### src/rtl/wb_sequencer_if.sv
//==============================================================================
// Module      : wb_sequencer_if
// Description : Bundles the write-back sequencer's ALU, load and write-port nets.
// Revision    : 1.0 - initial release
//==============================================================================
`default_nettype none

interface wb_sequencer_if #(
   parameter int NUM_REGS  = 12,
   parameter int REG_WIDTH = 8
);
   localparam int c_addr_w = $clog2(NUM_REGS);

   // ALU result stream (no backpressure beyond alu_hold)
   logic                 alu_valid;
   logic [c_addr_w-1:0]  alu_rd;
   logic [REG_WIDTH-1:0] alu_data;
   logic                 alu_car_valid;
   logic [REG_WIDTH-1:0] alu_car;
   logic                 alu_hold;

   // Load result stream (ready/valid)
   logic                 ld_valid;
   logic                 ld_ready;
   logic [c_addr_w-1:0]  ld_rd;
   logic [REG_WIDTH-1:0] ld_data;

   // Register-file write port and status
   logic                 reg_write;
   logic [c_addr_w-1:0]  rd_addr;
   logic [REG_WIDTH-1:0] rd_in;
   logic                 car_write;
   logic [REG_WIDTH-1:0] car_in;
   logic [NUM_REGS-1:0]  pend_mask;
   logic                 err_drop;

   // The sequencer owns the write port
   modport master (
      input  alu_valid, alu_rd, alu_data, alu_car_valid, alu_car,
      output alu_hold,
      input  ld_valid, ld_rd, ld_data,
      output ld_ready,
      output reg_write, rd_addr, rd_in, car_write, car_in, pend_mask, err_drop
   );

   modport slave (
      output alu_valid, alu_rd, alu_data, alu_car_valid, alu_car,
      input  alu_hold,
      output ld_valid, ld_rd, ld_data,
      input  ld_ready,
      input  reg_write, rd_addr, rd_in, car_write, car_in, pend_mask, err_drop
   );

endinterface : wb_sequencer_if

`default_nettype wire

### src/rtl/wb_sequencer.sv
//==============================================================================
// Module      : wb_sequencer
// Description : Merges ALU and FIFO-buffered load results into one registered
//               register-file write stream and publishes a pending-write mask.
// Revision    : 1.0 - initial release
//==============================================================================
`default_nettype none

module wb_sequencer #(
   parameter int NUM_REGS   = 12,
   parameter int REG_WIDTH  = 8,
   parameter int FIFO_DEPTH = 4
) (
   input  wire logic         clk,
   input  wire logic         rst_n,
   wb_sequencer_if.master    bus
);

   localparam int c_addr_w = $clog2(NUM_REGS);
   localparam int c_ptr_w  = $clog2(FIFO_DEPTH);
   localparam int c_cnt_w  = c_ptr_w + 1;

   localparam logic [c_addr_w-1:0] c_car_idx = c_addr_w'(NUM_REGS - 1);
   localparam logic [c_cnt_w-1:0]  c_full    = c_cnt_w'(FIFO_DEPTH);

   // Load FIFO storage
   logic [c_addr_w-1:0]  r_mem_rd   [FIFO_DEPTH];
   logic [REG_WIDTH-1:0] r_mem_data [FIFO_DEPTH];
   logic [c_ptr_w-1:0]   r_wr_ptr;
   logic [c_ptr_w-1:0]   r_rd_ptr;
   logic [c_cnt_w-1:0]   r_count;

   // Registered write port
   logic                 r_reg_write;
   logic [c_addr_w-1:0]  r_rd_addr;
   logic [REG_WIDTH-1:0] r_rd_in;
   logic                 r_car_write;
   logic [REG_WIDTH-1:0] r_car_in;
   logic                 r_err_drop;

   logic                 w_full;
   logic                 w_ld_ready;
   logic                 w_push;
   logic                 w_pop;
   logic                 w_alu_issue;
   logic                 w_drop;
   logic                 w_alu_reg_we;
   logic [NUM_REGS-1:0]  w_pend;

   assign w_full     = (r_count == c_full);
   assign w_ld_ready = rst_n && !w_full;

   // A load to r0 is handshaken but never stored
   assign w_push = bus.ld_valid && w_ld_ready && (bus.ld_rd != '0);

   // A full FIFO outranks the ALU; otherwise the ALU outranks queued loads
   assign w_alu_issue = bus.alu_valid && !w_full;
   assign w_drop      = bus.alu_valid && w_full;
   assign w_pop       = w_full || (!bus.alu_valid && (r_count != '0));

   // Carry-register target with a carry update: the carry port alone writes it
   assign w_alu_reg_we = (bus.alu_rd != '0) &&
                         !((bus.alu_rd == c_car_idx) && bus.alu_car_valid);

   always_ff @(posedge clk) begin
      if (w_push) begin
         r_mem_rd[r_wr_ptr]   <= bus.ld_rd;
         r_mem_data[r_wr_ptr] <= bus.ld_data;
      end
   end

   always_ff @(posedge clk) begin
      if (!rst_n) begin
         r_wr_ptr <= '0;
         r_rd_ptr <= '0;
         r_count  <= '0;
      end else begin
         if (w_push) begin
            r_wr_ptr <= r_wr_ptr + c_ptr_w'(1);
         end
         if (w_pop) begin
            r_rd_ptr <= r_rd_ptr + c_ptr_w'(1);
         end
         r_count <= r_count + c_cnt_w'(w_push) - c_cnt_w'(w_pop);
      end
   end

   always_ff @(posedge clk) begin
      if (!rst_n) begin
         r_reg_write <= 1'b0;
         r_rd_addr   <= '0;
         r_rd_in     <= '0;
         r_car_write <= 1'b0;
         r_car_in    <= '0;
         r_err_drop  <= 1'b0;
      end else begin
         if (w_drop) begin
            r_err_drop <= 1'b1;
         end
         if (w_alu_issue) begin
            r_reg_write <= w_alu_reg_we;
            r_rd_addr   <= bus.alu_rd;
            r_rd_in     <= bus.alu_data;
            r_car_write <= bus.alu_car_valid;
            r_car_in    <= bus.alu_car;
         end else if (w_pop) begin
            r_reg_write <= 1'b1;
            r_rd_addr   <= r_mem_rd[r_rd_ptr];
            r_rd_in     <= r_mem_data[r_rd_ptr];
            r_car_write <= 1'b0;
         end else begin
            r_reg_write <= 1'b0;
            r_car_write <= 1'b0;
         end
      end
   end

   // Walk the live window from the head; duplicate targets simply OR together
   always_comb begin
      logic [c_ptr_w-1:0] idx;
      w_pend = '0;
      idx    = '0;
      for (int k = 0; k < FIFO_DEPTH; k++) begin
         idx = r_rd_ptr + c_ptr_w'(k);
         if (c_cnt_w'(k) < r_count) begin
            for (int r = 0; r < NUM_REGS; r++) begin
               if (r_mem_rd[idx] == c_addr_w'(r)) begin
                  w_pend[r] = 1'b1;
               end
            end
         end
      end
   end

   assign bus.alu_hold  = w_full;
   assign bus.ld_ready  = w_ld_ready;
   assign bus.reg_write = r_reg_write;
   assign bus.rd_addr   = r_rd_addr;
   assign bus.rd_in     = r_rd_in;
   assign bus.car_write = r_car_write;
   assign bus.car_in    = r_car_in;
   assign bus.pend_mask = w_pend;
   assign bus.err_drop  = r_err_drop;

endmodule : wb_sequencer

`default_nettype wire

### src/flat_wrapper.sv
// flat-port wrapper written by rule: the top's interface ports become plain ports
module wb_sequencer_flat 
#(
   parameter int NUM_REGS   = 12,
   parameter int REG_WIDTH  = 8,
   parameter int FIFO_DEPTH = 4
)
  (clk, rst_n, bus_alu_valid, bus_alu_rd, bus_alu_data, bus_alu_car_valid, bus_alu_car, bus_alu_hold, bus_ld_valid, bus_ld_rd, bus_ld_data, bus_ld_ready, bus_reg_write, bus_rd_addr, bus_rd_in, bus_car_write, bus_car_in, bus_pend_mask, bus_err_drop);
  wb_sequencer_if #(.NUM_REGS(NUM_REGS), .REG_WIDTH(REG_WIDTH)) bus_i ();
  input  wire logic clk;
  input  wire logic rst_n;
  input wire logic [$bits(bus_i.alu_valid)-1:0] bus_alu_valid;
  input wire logic [$bits(bus_i.alu_rd)-1:0] bus_alu_rd;
  input wire logic [$bits(bus_i.alu_data)-1:0] bus_alu_data;
  input wire logic [$bits(bus_i.alu_car_valid)-1:0] bus_alu_car_valid;
  input wire logic [$bits(bus_i.alu_car)-1:0] bus_alu_car;
  output wire logic [$bits(bus_i.alu_hold)-1:0] bus_alu_hold;
  input wire logic [$bits(bus_i.ld_valid)-1:0] bus_ld_valid;
  input wire logic [$bits(bus_i.ld_rd)-1:0] bus_ld_rd;
  input wire logic [$bits(bus_i.ld_data)-1:0] bus_ld_data;
  output wire logic [$bits(bus_i.ld_ready)-1:0] bus_ld_ready;
  output wire logic [$bits(bus_i.reg_write)-1:0] bus_reg_write;
  output wire logic [$bits(bus_i.rd_addr)-1:0] bus_rd_addr;
  output wire logic [$bits(bus_i.rd_in)-1:0] bus_rd_in;
  output wire logic [$bits(bus_i.car_write)-1:0] bus_car_write;
  output wire logic [$bits(bus_i.car_in)-1:0] bus_car_in;
  output wire logic [$bits(bus_i.pend_mask)-1:0] bus_pend_mask;
  output wire logic [$bits(bus_i.err_drop)-1:0] bus_err_drop;
  assign bus_i.alu_valid = bus_alu_valid;
  assign bus_i.alu_rd = bus_alu_rd;
  assign bus_i.alu_data = bus_alu_data;
  assign bus_i.alu_car_valid = bus_alu_car_valid;
  assign bus_i.alu_car = bus_alu_car;
  assign bus_alu_hold = bus_i.alu_hold;
  assign bus_i.ld_valid = bus_ld_valid;
  assign bus_i.ld_rd = bus_ld_rd;
  assign bus_i.ld_data = bus_ld_data;
  assign bus_ld_ready = bus_i.ld_ready;
  assign bus_reg_write = bus_i.reg_write;
  assign bus_rd_addr = bus_i.rd_addr;
  assign bus_rd_in = bus_i.rd_in;
  assign bus_car_write = bus_i.car_write;
  assign bus_car_in = bus_i.car_in;
  assign bus_pend_mask = bus_i.pend_mask;
  assign bus_err_drop = bus_i.err_drop;
  wb_sequencer #(.NUM_REGS(NUM_REGS), .REG_WIDTH(REG_WIDTH), .FIFO_DEPTH(FIFO_DEPTH)) u_core (.clk(clk), .rst_n(rst_n), .bus(bus_i));
endmodule
### config.mk
export PLATFORM = ihp-sg13g2
export DESIGN_NAME = wb_sequencer_flat
export DESIGN_NICKNAME = d
export VERILOG_FILES = /design/src/rtl/wb_sequencer_if.sv /design/src/rtl/wb_sequencer.sv /design/src/flat_wrapper.sv
export SDC_FILE = /design/constraint.sdc
export NUM_CORES = 1
export LEC_CHECK = 0
export ABC_AREA = 1
export CAP_MARGIN = 20
export CORE_MARGIN = 25
export CORE_UTILIZATION = 60
export CTS_CLUSTER_DIAMETER = 80
export DETAILED_ROUTE_END_ITERATION = 8
export DONT_BUFFER_PORTS = 1
export GPL_ROUTABILITY_DRIVEN = 0
export PLACE_DENSITY = 0.87
export SYNTH_ARGS = -nofsm -noshare
export SYNTH_HDL_FRONTEND = slang
export SYNTH_SLANG_ARGS = --single-unit
### constraint.sdc
create_clock -name clk -period 1.93 [get_ports clk]
set_input_delay 0.193 -clock clk [delete_from_list [all_inputs] [get_ports clk]]
set_output_delay 0.193 -clock clk [all_outputs]
set_load 0.01 [all_outputs]
==> Word level (Yosys, flattened, before mapping) <==
Memories as Yosys holds them, arrays and structs flattened. A register that Yosys moved wholly into a read port is not among the register bits.
Index checks and enable logic that the tools add are counted.
{ "op_classes": {"add_sub_neg": 6, "n_lt_le_gt_ge": 4, "n_eq_ne": 46, "n_mux": 64, "n_reduce_logical": 21} }
{ "ops": {"columns": ["operator", "n"], "rows": [
  ["4-bit == test (second input constant)", 17],
  ["4-bit by 3-bit == test with 1-bit output (second input constant)", 16],
  ["1-bit two-way mux", 52],
  ["12-bit two-way mux", 4],
  ["4-bit by 2-bit == test with 1-bit output (second input constant)", 8],
  ["4-bit by 1-bit == test with 1-bit output (second input constant)", 4],
  ["4-bit logical NOT", 4],
  ["8-bit two-way mux", 2],
  ["1-bit logical AND", 8],
  ["2-bit two-way mux", 4],
  ["4-bit two-way mux", 2],
  ["4-bit nonzero test", 2],
  ["1-bit by 3-bit < comparator with 1-bit output (first input constant)", 2],
  ["2-bit by 3-bit < comparator with 1-bit output (first input constant)", 2],
  ["2-bit by 1-bit adder with 2-bit output (second input constant)", 2],
  ["2-bit adder (second input constant)", 2],
  ["3-bit by 1-bit adder with 3-bit output", 1],
  ["3-bit == test (second input constant)", 1],
  ["1-bit logical NOT", 3],
  ["3-bit nonzero test", 1],
  ["3-bit by 1-bit subtractor with 3-bit output", 1],
  ["2-bit AND reduction", 1],
  ["2-bit nonzero test", 1],
  ["1-bit logical OR", 1]
]} }
{ "word_totals": {"register_bits": 30, "ram_bits": 48, "input_bits": 37, "out_inout_bits": 37, "elab_cells": 152, "mem_count": 2} }
{ "mem_list": {"columns": ["name", "words", "word_bits", "rd", "rd_clocked_by_memory_dff", "wr", "line_no", "text"], "rows": [
  ["u_core.r_mem_data", 4, 8, 1, 1, 1, "wb_sequencer.sv:28", "logic [REG_WIDTH-1:0] r_mem_data [FIFO_DEPTH];"],
  ["u_core.r_mem_rd", 4, 4, 4, 1, 1, "wb_sequencer.sv:27", "logic [c_addr_w-1:0] r_mem_rd [FIFO_DEPTH];"]
]} }

==> Depth between registers and ports, before layout <==
Gate-level depths: netlist (run 1).
{ "depth": {"word_depth": 9, "ltp_mapped": 11, "mapped_depth_nobuf": 9} }

==> Worst setup path after synthesis (run 1) <==
No wires, ideal clock.
{ "synth_timing": {"kind": "reg-to-output", "from": "register u_core.r_rd_ptr[1]", "to": "output port bus_pend_mask[7]", "t_arrival_ps": 958, "required_ps": 1737, "setup_slack_ps": 779, "path_stages_with_launch": 10, "path_buffers": 1, "path_cell_list": "dfrbpq_1 > buf_16 > xnor2_1 > nand2_1 > nand2_2 > inv_1 > nor2_2 > nor2b_1 > nor2_1 > nand2_1"} }
{ "synth_via": {"elab_chain_len": 9, "elab_cells_between_ends": 13, "cone_classes": "add/sub (3); eq/ne (3); mux (6); memory (1)"} }
{ "synth_lines": {"columns": ["element", "line_no", "text"], "rows": [
  ["from (decl)", "wb_sequencer.sv:30", "logic [c_ptr_w-1:0] r_rd_ptr;"],
  ["from (signal assigned)", "wb_sequencer.sv:82", "r_rd_ptr <= r_rd_ptr + c_ptr_w'(1);"],
  ["2-bit by 1-bit adder with 2-bit output", "wb_sequencer.sv:124", "idx = r_rd_ptr + c_ptr_w'(k);"],
  ["memory read 4 x 4 bit *", null, null],
  ["4-bit by 3-bit == test with 1-bit output", "wb_sequencer.sv:127", "if (r_mem_rd[idx] == c_addr_w'(r)) begin"],
  ["1-bit two-way mux", "wb_sequencer.sv:127", null],
  ["12-bit two-way mux", "wb_sequencer.sv:125", "if (c_cnt_w'(k) < r_count) begin"],
  ["1-bit two-way mux", "wb_sequencer.sv:127", null],
  ["12-bit two-way mux", "wb_sequencer.sv:125", null],
  ["1-bit two-way mux", "wb_sequencer.sv:127", null],
  ["12-bit two-way mux *", "wb_sequencer.sv:125", null],
  ["to (decl)", "flat_wrapper.sv:27", "output wire logic [$bits(bus_i.pend_mask)-1:0] bus_pend_mask;"]
]} }
Mark *: on every way between the ends. The rest lies on a longest branch, timed or not.

==> Worst setup path in the final report (run 1) <==
Same ends and word-level chain as after synthesis.

==> out/metrics.cfg, run 1 <==
[status]
status = complete, but fails checks
violations = fanout limit

[worst_setup_path]
reg2reg_setup_slack_ns = 0.31
timing.rr.end = u_core.bus.car_in[0]
worstPathRequired_ns = 1.74
slowest_delay_ns = 0.19
critPathCaptureType = output port
cp_max_fo = 8
critical_path_arrival_ns = 1.57
start_kind = flip-flop
ff2ff_path_depth = 9
timing.rr.start = u_core.r_count[1]
crit_chain = buf_1 -> xnor2_1 -> buf_1 -> nand2_1 -> nand2_2 -> inv_1 -> nor2_2 -> nor2b_1 -> nor2_1 -> nand2_1
path_class = flip-flop to output port
crit_buf_inv = 3
critPathSlowestCell = dfrbpq_1
crit_family = simple AND/OR/NAND/NOR gates

[timing]
setup_tns_ns = 0
fin_hold_ws_ns = 0.01889
drv_slew = 0
fin_worst_skew_ns = 0.004479
tightest_slew_ns = 0.3414
finalHoldViolCount = 0
slew_headroom = 0.8638
fin_ws_ns = 0.1631
timing.fmax_ghz = 0.5660
timing.final.crit_share = 0.9155
drv_fanout = 1
finalCriticalPeriod_ns = 1.767
setup_viol = 0
rsz0062_at_grt = no

[yosys]
synthFlopType = dfrbpq_1
ys_seq_area_frac = 0.4493
synth_comb_area_leader = simple AND/OR/NAND/NOR gates
muxShareOfSynthArea = 0
ys_ff_latch = 80
synthCells = 657
synthSimpleGateAreaFrac = 0.2822
synth-xor-area-share = 0.004992
yosysUniqueCellTypes = 26
syn_avg_cell_area_um2 = 13.28
syn_area_um2 = 8724
synth_compound_area_frac = 0.1689
ys_warn_count = 1

[floorplanning]
die_y_um = 170.6
start_util = 0.6204
die_x_um = 170.6
num_io_pins = 74
coreArea_um2 = 14060
taps = 0
placementRows = 31
die-area_um2 = 29100

[cells_and_area]
area_growth_pct = 14.50
drive_gt1_frac = 0.04835
utilization = 0.7103
fin_nets = 825
fillers = 673
diodes = 0
fin_cells = 786
fin_area_um2 = 9988

[global_routing]
grt_pass1_vias = 4423
antenna_found_initial = 0
grt_pass1_wl_mm = 28.81
grt-ovfl-total = 0
grt_max_degree = 17
grtUsageTotal = 0.08725

[pwr]
leakage_nw = 310.4
p_total_mw = 4.474
p_int_mw = 3.490
clkPwrFrac = 0.233
ir_drop_mv = 9.678
p_seq_frac = 0.593
switching_share = 0.2198
powerDensity_nw_per_um2 = 447.9
combPwrFrac = 0.174
switchingPower_mw = 0.9835

[cts]
clockBufferDepth = 2
clockRootBuffer = buf_4
htreeDepth = 4
cts_setup_buffers = 0
path_clk_slew_ns = 0.03
clk_latency_ns = 0.33
cts_tree = done
cts.sinks = 80
cts_buffers = 17

[worst_hold_path]
hold_path_end = u_core.r_mem_data[3][1]
holdCritPathClass = input port to flip-flop
hold_path.startpoint = bus_ld_data[1]
hold_depth = 2

[placement]
dp.cells = 740
placed_cell_area_um2 = 9146
io_buffers = 0
hpwlAfterDp_mm = 14.51
preCtsSetupSlack_ns = 0.4494

[routing]
wirelength_mm = 18.56
vias = 4687
first_iter_violations = 297
avgRoutedWirePerCell_um = 23.61
dr.pass1.iters = 4
drc = 0
ant_nets = 0
viasPerCell = 5.963

[flow_run]
maxCapViolations = 0

cells by family (layout without fill, tap and decap cells):
kind of cell	after synthesis	count (layout)
simple gates	308	308
xor+xnor	3	3
buf+inv	105	155
flops	80	80
compound gates	160	160
other cells	1	80
power by group through the flow:
stage	clock network (mW)	logic, mW	registers (mW)
6_report	1.04	0.779	2.65
5_1_grt	1.13	0.861	2.67
4_1_cts	1.06	0.755	2.66
3_5_place_dp	0	0.717	2.68
3_3_place_gp	0	0.685	2.67
2_1_floorplan	0	0.606	2.63
worst max-delay path by stage:
stage	from	end	cells after the start
after floorplan	u_core.r_rd_ptr[1]	bus_pend_mask[7]	9
after global placement	u_core.r_rd_ptr[0]	bus_pend_mask[3]	9
after detailed placement	u_core.r_rd_ptr[0]	bus_pend_mask[7]	10
after CTS	u_core.r_rd_ptr[0]	bus_pend_mask[7]	10
after global routing	u_core.r_rd_ptr[1]	bus_pend_mask[7]	9
final	u_core.r_rd_ptr[1]	bus_pend_mask[7]	10
Yosys cell counts (8+ instances only):
cell type	number	area, µm²
nor2_2	8	87.09
buf_2	16	145.2
buf_1	8	58.06
nand2b_1	14	127.0
nor2b_1	42	381.0
o21ai_1	100	907.2
inv_1	69	375.6
nand3_1	23	208.7
nand2_1	137	994.3
a21oi_1	54	489.9
nand2_2	8	87.09
nor2_1	67	486.3
dfrbpq_1	80	3919
per-layer routing:
| layer | up-vias | GRT usage | wire, µm |
|---|---|---|---|
| Metal2 | 2155 | 0.2448 | 10310 |
| Metal3 | 201 | 0.1154 | 7069 |
| Metal5 | - | 0 | 0 |
| Metal1 | 2331 | - | - |
| Metal4 | 0 | 0.004363 | 1178 |
placed cells by master, fill, tap and decap left out, types with 14 or more instances in the layout:
master	instances
a21oi_1	54
buf_1	38
buf_8	16
dfrbpq_1	80
dlygate4sd3_1	26
inv_1	69
nand2_1	137
nand2b_1	14
nand3_1	23
nor2_1	67
nor2b_1	42
o21ai_1	100
tiehi	80
layout make-up:
type | instances | area (µm²) | area share
inverters | 71 | 390.1 | 0.03906
repair buffers | 67 | 727.6 | 0.07284
clock buffers | 17 | 391.9 | 0.03924
flip-flops and latches | 80 | 3919 | 0.3924
tie cells | 80 | 580.6 | 0.05813
multi-input cells | 471 | 3979 | 0.3984
sequential cells by signal, summed over array words and instances (netlist names), named ones only:
register	count
u_core.r_mem_data	32
u_core.r_count	3
u_core.r_rd_ptr	2
u_core.bus.rd_addr	4
u_core.bus.reg_write	1
u_core.r_mem_rd	16
u_core.bus.rd_in	8
u_core.r_wr_ptr	2
u_core.bus.err_drop	1
u_core.bus.car_in	8
u_core.bus.car_write	1
worst register-to-register path: stages, from the launching register on:
cell           delay (ns)
dfrbpq_1             0.24
nor2_1               0.09
nand2_2              0.06
inv_1                0.10
nor2_1               0.11
buf_1                0.19
buf_1                0.19
o21ai_1              0.08
a21oi_1              0.07
dlygate4sd3_1        0.37
what timing repair did:
item,in CTS,in global routing
endpoints found under the setup margin,0,12
hold buffers,24,2
endpoints found under the hold margin,48,3
gates resized for setup,0,2
No activity file was read; power rests on OpenSTA's default activity.
==> run 2, diff against run 1 <==
- CELL_PAD_IN_SITES_DETAIL_PLACEMENT: unset -> 0
- CELL_PAD_IN_SITES_GLOBAL_PLACEMENT: unset -> 1
- CORE_UTILIZATION: 60 -> 52
- PLACE_DENSITY: 0.87 -> 0.95
==> run 2 against run 1 <==
The run still ends with fanout limit unresolved. Non-clock buffer count down 5. Count of clock-buffer cells in the layout stayed put. Clock power about the same. Fmax is 2.3% higher. Die area up 11%. Via count is 4.6% lower. Sequential share of layout area grew 0.17 points. Largest cell class unchanged. Global-route usage shrank 1.0 points. First-iteration DRC count shrank 15%. Cell count is 0.64% lower. Core utilization shrank 9.0 points.
==> out/metrics.cfg, run 2 (synthesized netlist as in run 1, its figures left out) <==
[timing]
setup_viol = 0
drv_slew = 0
fin_worst_skew_ns = 0.004080
slew_headroom = 0.8784
setup_tns_ns = 0
fin_ws_ns = 0.2027
timing.final.crit_share = 0.8950
finalCriticalPeriod_ns = 1.727
fin_hold_ws_ns = 0.02462
timing.fmax_ghz = 0.5789
tightest_slew_ns = 0.3048
finalHoldViolCount = 0
drv_fanout = 1
rsz0062_at_grt = no

[worst_setup_path]
crit_chain = buf_2 -> buf_2 -> nand2_1 -> o21ai_1 -> nand2_1 -> nand2_1 -> nor2_1 -> nand2_2 -> nor2b_1 -> nor2_1 -> nand2_1
crit_buf_inv = 2
path_class = flip-flop to output port
cp_max_fo = 8
worstPathRequired_ns = 1.74
crit_family = simple AND/OR/NAND/NOR gates
start_kind = flip-flop
critPathSlowestCell = dfrbpq_2
cpMostUsedCell = nand2_1
critical_path_arrival_ns = 1.53
critPathCaptureType = output port
slowest_delay_ns = 0.22

[routing]
vias = 4473
avgRoutedWirePerCell_um = 23.30
ant_nets = 0
wl_metal4_um = 638
first_iter_violations = 253
dr.pass1.iters = 4
wl_metal2_mm = 10.40
wirelength_mm = 18.20
wl_metal3_mm = 7.159
drc = 0
viasPerCell = 5.727

[pwr]
p_total_mw = 4.482
powerDensity_nw_per_um2 = 450.5
leakage_nw = 423.1
ir_drop_mv = 8.107

[cells_and_area]
area_growth_pct = 14.06
diodes = 0
fin_nets = 820
utilization = 0.6201
fin_area_um2 = 9950
seq_area_um2 = 3921
final_common_cell = nand2_1
top_regs = u_core.r_mem_data: 32 flops, u_core.r_mem_rd: 16 flops
drive_gt1_frac = 0.05890
multiInputGateArea_um2 = 3990
fillers = 891
fin_cells = 781
largest_reg_flops = 32
largest_register = u_core.r_mem_data
layout.cells.most_common_list = nand2_1, o21ai_1, tiehi, dfrbpq_1, inv_1

[cts]
htreeDepth = 4
cts.sinks = 80
path_clk_slew_ns = 0.03
cts_tree = done
clk_latency_ns = 0.33
clockBufferDepth = 2
clockRootBuffer = buf_4
cts_buffers = 17

[placement]
placed_cell_area_um2 = 9150
dp.cells = 739
preCtsSetupSlack_ns = 0.4338
io_buffers = 0
hpwlAfterDp_mm = 14.80

[floorplanning]
num_io_pins = 74
coreArea_um2 = 16050
start_util = 0.5436
die_x_um = 179.5
placementRows = 33
die-area_um2 = 32230
die_y_um = 179.5
taps = 0

[status]
violations = fanout limit
status = complete, but fails checks

[global_routing]
antenna_found_initial = 0
grt-ovfl-total = 0
grt_pass1_wl_mm = 27.98
grt_max_degree = 17
grt_pass1_vias = 4339
grtUsageTotal = 0.07707

[worst_hold_path]
holdCritPathClass = input port to flip-flop

[flow_run]
maxCapViolations = 0

==> run 2: cell count changes in the layout (fill, tap and decap cells not counted), moves of 2 or more <==
cell,change
buf_1,-6
buf_2,+3
dlygate4sd3_1,-3
nand2_1,-2
nand2_2,+2
==> run 2: what timing repair did <==
action,in CTS,in global routing
hold buffers,23,0
endpoints found under the setup margin,0,12
setup buffers,0,0
gates resized for setup,0,7
endpoints found under the hold margin,53,0
==> run 2: worst paths after layout <==
| check | startpoint | to | slack [ns] | cells after the start |
|---|---|---|---|---|
| worst min-delay path | bus_ld_data[2] | u_core.r_mem_data[3][2] | 0.02 | 2 |
| worst max register to register | u_core.r_count[2] | u_core.bus.car_in[0] | 0.35 | 8 |
| worst max-delay path | u_core.r_rd_ptr[0] | bus_pend_mask[5] | 0.20 | 11 |
| worst min register to register | u_core.r_mem_data[2][1] | u_core.r_mem_data[2][1] | 0.29 | 2 |
==> run 2: final cells by class <==
| class | instances | share of cell area |
|---|---|---|
| multi-input cells | 471 | 0.4010 |
| flip-flops and latches | 80 | 0.3941 |
| repair buffers | 62 | 0.06802 |
| tie cells | 80 | 0.05835 |
| clock buffers | 17 | 0.03939 |
| inverters | 71 | 0.03920 |
==> run 2: worst reg2reg max path: cells and delay by family (launching register included) <==
kind	cells	stage delay (ns)
AO/OA/AOI/OAI	2	0.15
AND/OR/NAND/NOR	2	0.28
buffers and inverters	4	0.82
flip-flops	1	0.21
==> run 2: routing by layer <==
| metal | track usage | vias up | share of wire |
|---|---|---|---|
| Metal1 | - | 2323 | - |
| Metal2 | 0.2104 | 2031 | 0.57 |
| Metal3 | 0.1096 | 119 | 0.39 |
| Metal4 | 0 | 0 | 0.035 |
| Metal5 | 0 | - | 0 |
==> run 2: where the power goes <==
group	internal, mW	switching [mW]	total, mW
Sequential	2.54	0.114	2.66
Combinational	0.323	0.458	0.781
Clock	0.624	0.422	1.05
==> run 3, diff against run 2 <==
- HOLD_SLACK_MARGIN: unset -> 0.1
==> run 3 against run 2 <==
Sequential share of layout area shrank 0.76 points. Clock power is essentially flat. Flip-flop and latch count is the same. Register-to-register slack is essentially flat. Non-clock buffer count grew 12. Clock skew grew 0.0057 ns. First-iteration DRC count shrank 5.9%. Cell count grew 1.5%. Critical endpoint unchanged. Critical path depth is the same. The flow still finishes with violations (fanout limit). Global-route usage grew 0.14 points. Power grew 0.47%. Fmax shrank 0.13%.
==> out/metrics.cfg, run 3 (synthesized netlist as in run 1, its figures left out) <==
[cts]
cts_tree = done
cts_setup_buffers = 0
clockBufferDepth = 2
clk_latency_ns = 0.34
clockRootBuffer = buf_4
path_clk_slew_ns = 0.03
htreeDepth = 4
cts_buffers = 17
cts.sinks = 80

[cells_and_area]
top_regs = u_core.r_mem_data: 32 flops, u_core.r_mem_rd: 16 flops
final_common_cell = nand2_1
largest_register = u_core.r_mem_data
largest_reg_flops = 32
drive_gt1_frac = 0.05801
diodes = 0
layout.cells.most_common_list = nand2_1, o21ai_1, tiehi, dfrbpq_1, inv_1
fin_nets = 832
utilization = 0.6323
fillers = 867
area_growth_pct = 16.31

[worst_setup_path]
crit_chain = buf_2 -> buf_2 -> nand2_1 -> o21ai_1 -> nand2_1 -> nand2_1 -> nor2_1 -> nand2_2 -> nor2b_1 -> nor2_1 -> nand2_1
start_kind = flip-flop
cp.depth = 11
path_class = flip-flop to output port
critical_path_arrival_ns = 1.54
slowest_delay_ns = 0.22
crit_family = simple AND/OR/NAND/NOR gates
cpMostUsedCell = nand2_1
cp_max_fo = 8
crit_buf_inv = 2
ff2ff_path_depth = 8
critPathCaptureType = output port
critPathSlowestCell = dfrbpq_2
worstPathRequired_ns = 1.74

[global_routing]
antenna_found_initial = 0
grt_pass1_wl_mm = 28.48
grt_max_degree = 18
grt_pass1_vias = 4394
grtUsageTotal = 0.07843
grt-ovfl-total = 0

[floorplanning]
taps = 0
die_y_um = 179.5
start_util = 0.5436
coreArea_um2 = 16050
die_x_um = 179.5
num_io_pins = 74
die-area_um2 = 32230
placementRows = 33

[placement]
io_buffers = 0
hpwlAfterDp_mm = 14.80
preCtsSetupSlack_ns = 0.4338

[timing]
fin_hold_ws_ns = 0.1353
finalCriticalPeriod_ns = 1.730
rsz0062_at_grt = no
slew_headroom = 0.8820
tightest_slew_ns = 0.2959
timing.fmax_ghz = 0.5782
fin_worst_skew_ns = 0.009770
fin_ws_ns = 0.2004
drv_fanout = 1
setup_tns_ns = 0
drv_slew = 0
setup_viol = 0
timing.final.crit_share = 0.8962
finalHoldViolCount = 0

[worst_hold_path]
hold_depth = 3
holdCritPathClass = input port to flip-flop

[pwr]
ir_drop_mv = 8.115
leakage_nw = 417.2
powerDensity_nw_per_um2 = 443.8
p_total_mw = 4.503

[flow_run]
maxCapViolations = 0

[routing]
first_iter_violations = 238
vias = 4572
drc = 0
viasPerCell = 5.765
wirelength_mm = 18.52
avgRoutedWirePerCell_um = 23.35
ant_nets = 0
dr.pass1.iters = 5

[status]
status = complete, but fails checks
violations = fanout limit

## run 3: cell count changes in the layout (fill, tap and decap cells not counted), sizes merged
cell and delta:
dlygate4sd3 +12
## run 3: report_power, final
| group | internal [mW] | switching, mW |
|---|---|---|
| combinational | 0.337 | 0.464 |
| clock | 0.624 | 0.423 |
| sequential | 2.54 | 0.113 |
## run 3: path summary, 6_finish.rpt
check / start / end / slack, ns
hold reg to reg: u_core.r_mem_data[2][1] / u_core.r_mem_data[2][1] / 0.29
setup / recovery: u_core.r_rd_ptr[0] / bus_pend_mask[5] / 0.20
setup reg to reg: u_core.r_count[2] / u_core.bus.car_in[0] / 0.36
hold / removal: bus_alu_data[2] / u_core.bus.rd_in[2] / 0.14
## run 3: tightest hold or removal path, stage by stage
cell	delay [ns]
o21ai_1	0.09
nand2b_1	0.08
a21oi_1	0.06
## run 3: cell type report
type | count | area [µm²] | area share
clock buffer | 17 | 391.9 | 0.03863
multi-input combinational | 471 | 3990 | 0.3932
inverter | 71 | 390.1 | 0.03845
tie | 80 | 580.6 | 0.05722
sequential | 80 | 3921 | 0.3864
timing repair buffer | 74 | 872.7 | 0.08602
## run 3: repair_timing
item / CTS / global route
hold buffers: 35 / 0
setup endpoints to repair: 0 / 12
resized for setup: 0 / 7
hold endpoints to repair: 78 / 0
## run 3: per-layer routing
layer,vias to the layer above,share of wire,GRT usage,wire length (µm)
Metal5,-,0,0,0
Metal4,0,0.051,0,938
Metal1,2347,-,-,-
Metal2,2068,0.57,0.2172,10490
Metal3,157,0.38,0.1092,7087
## run 3: through the flow
step | instance area, µm² | std cells
3_5_place_dp | 9150 | 739
5_1_grt | 10150 | 793
3_3_place_gp | 9150 | 739
6_report | 10150 | 793
4_1_cts | 10110 | 791
2_1_floorplan | 9297 | 736
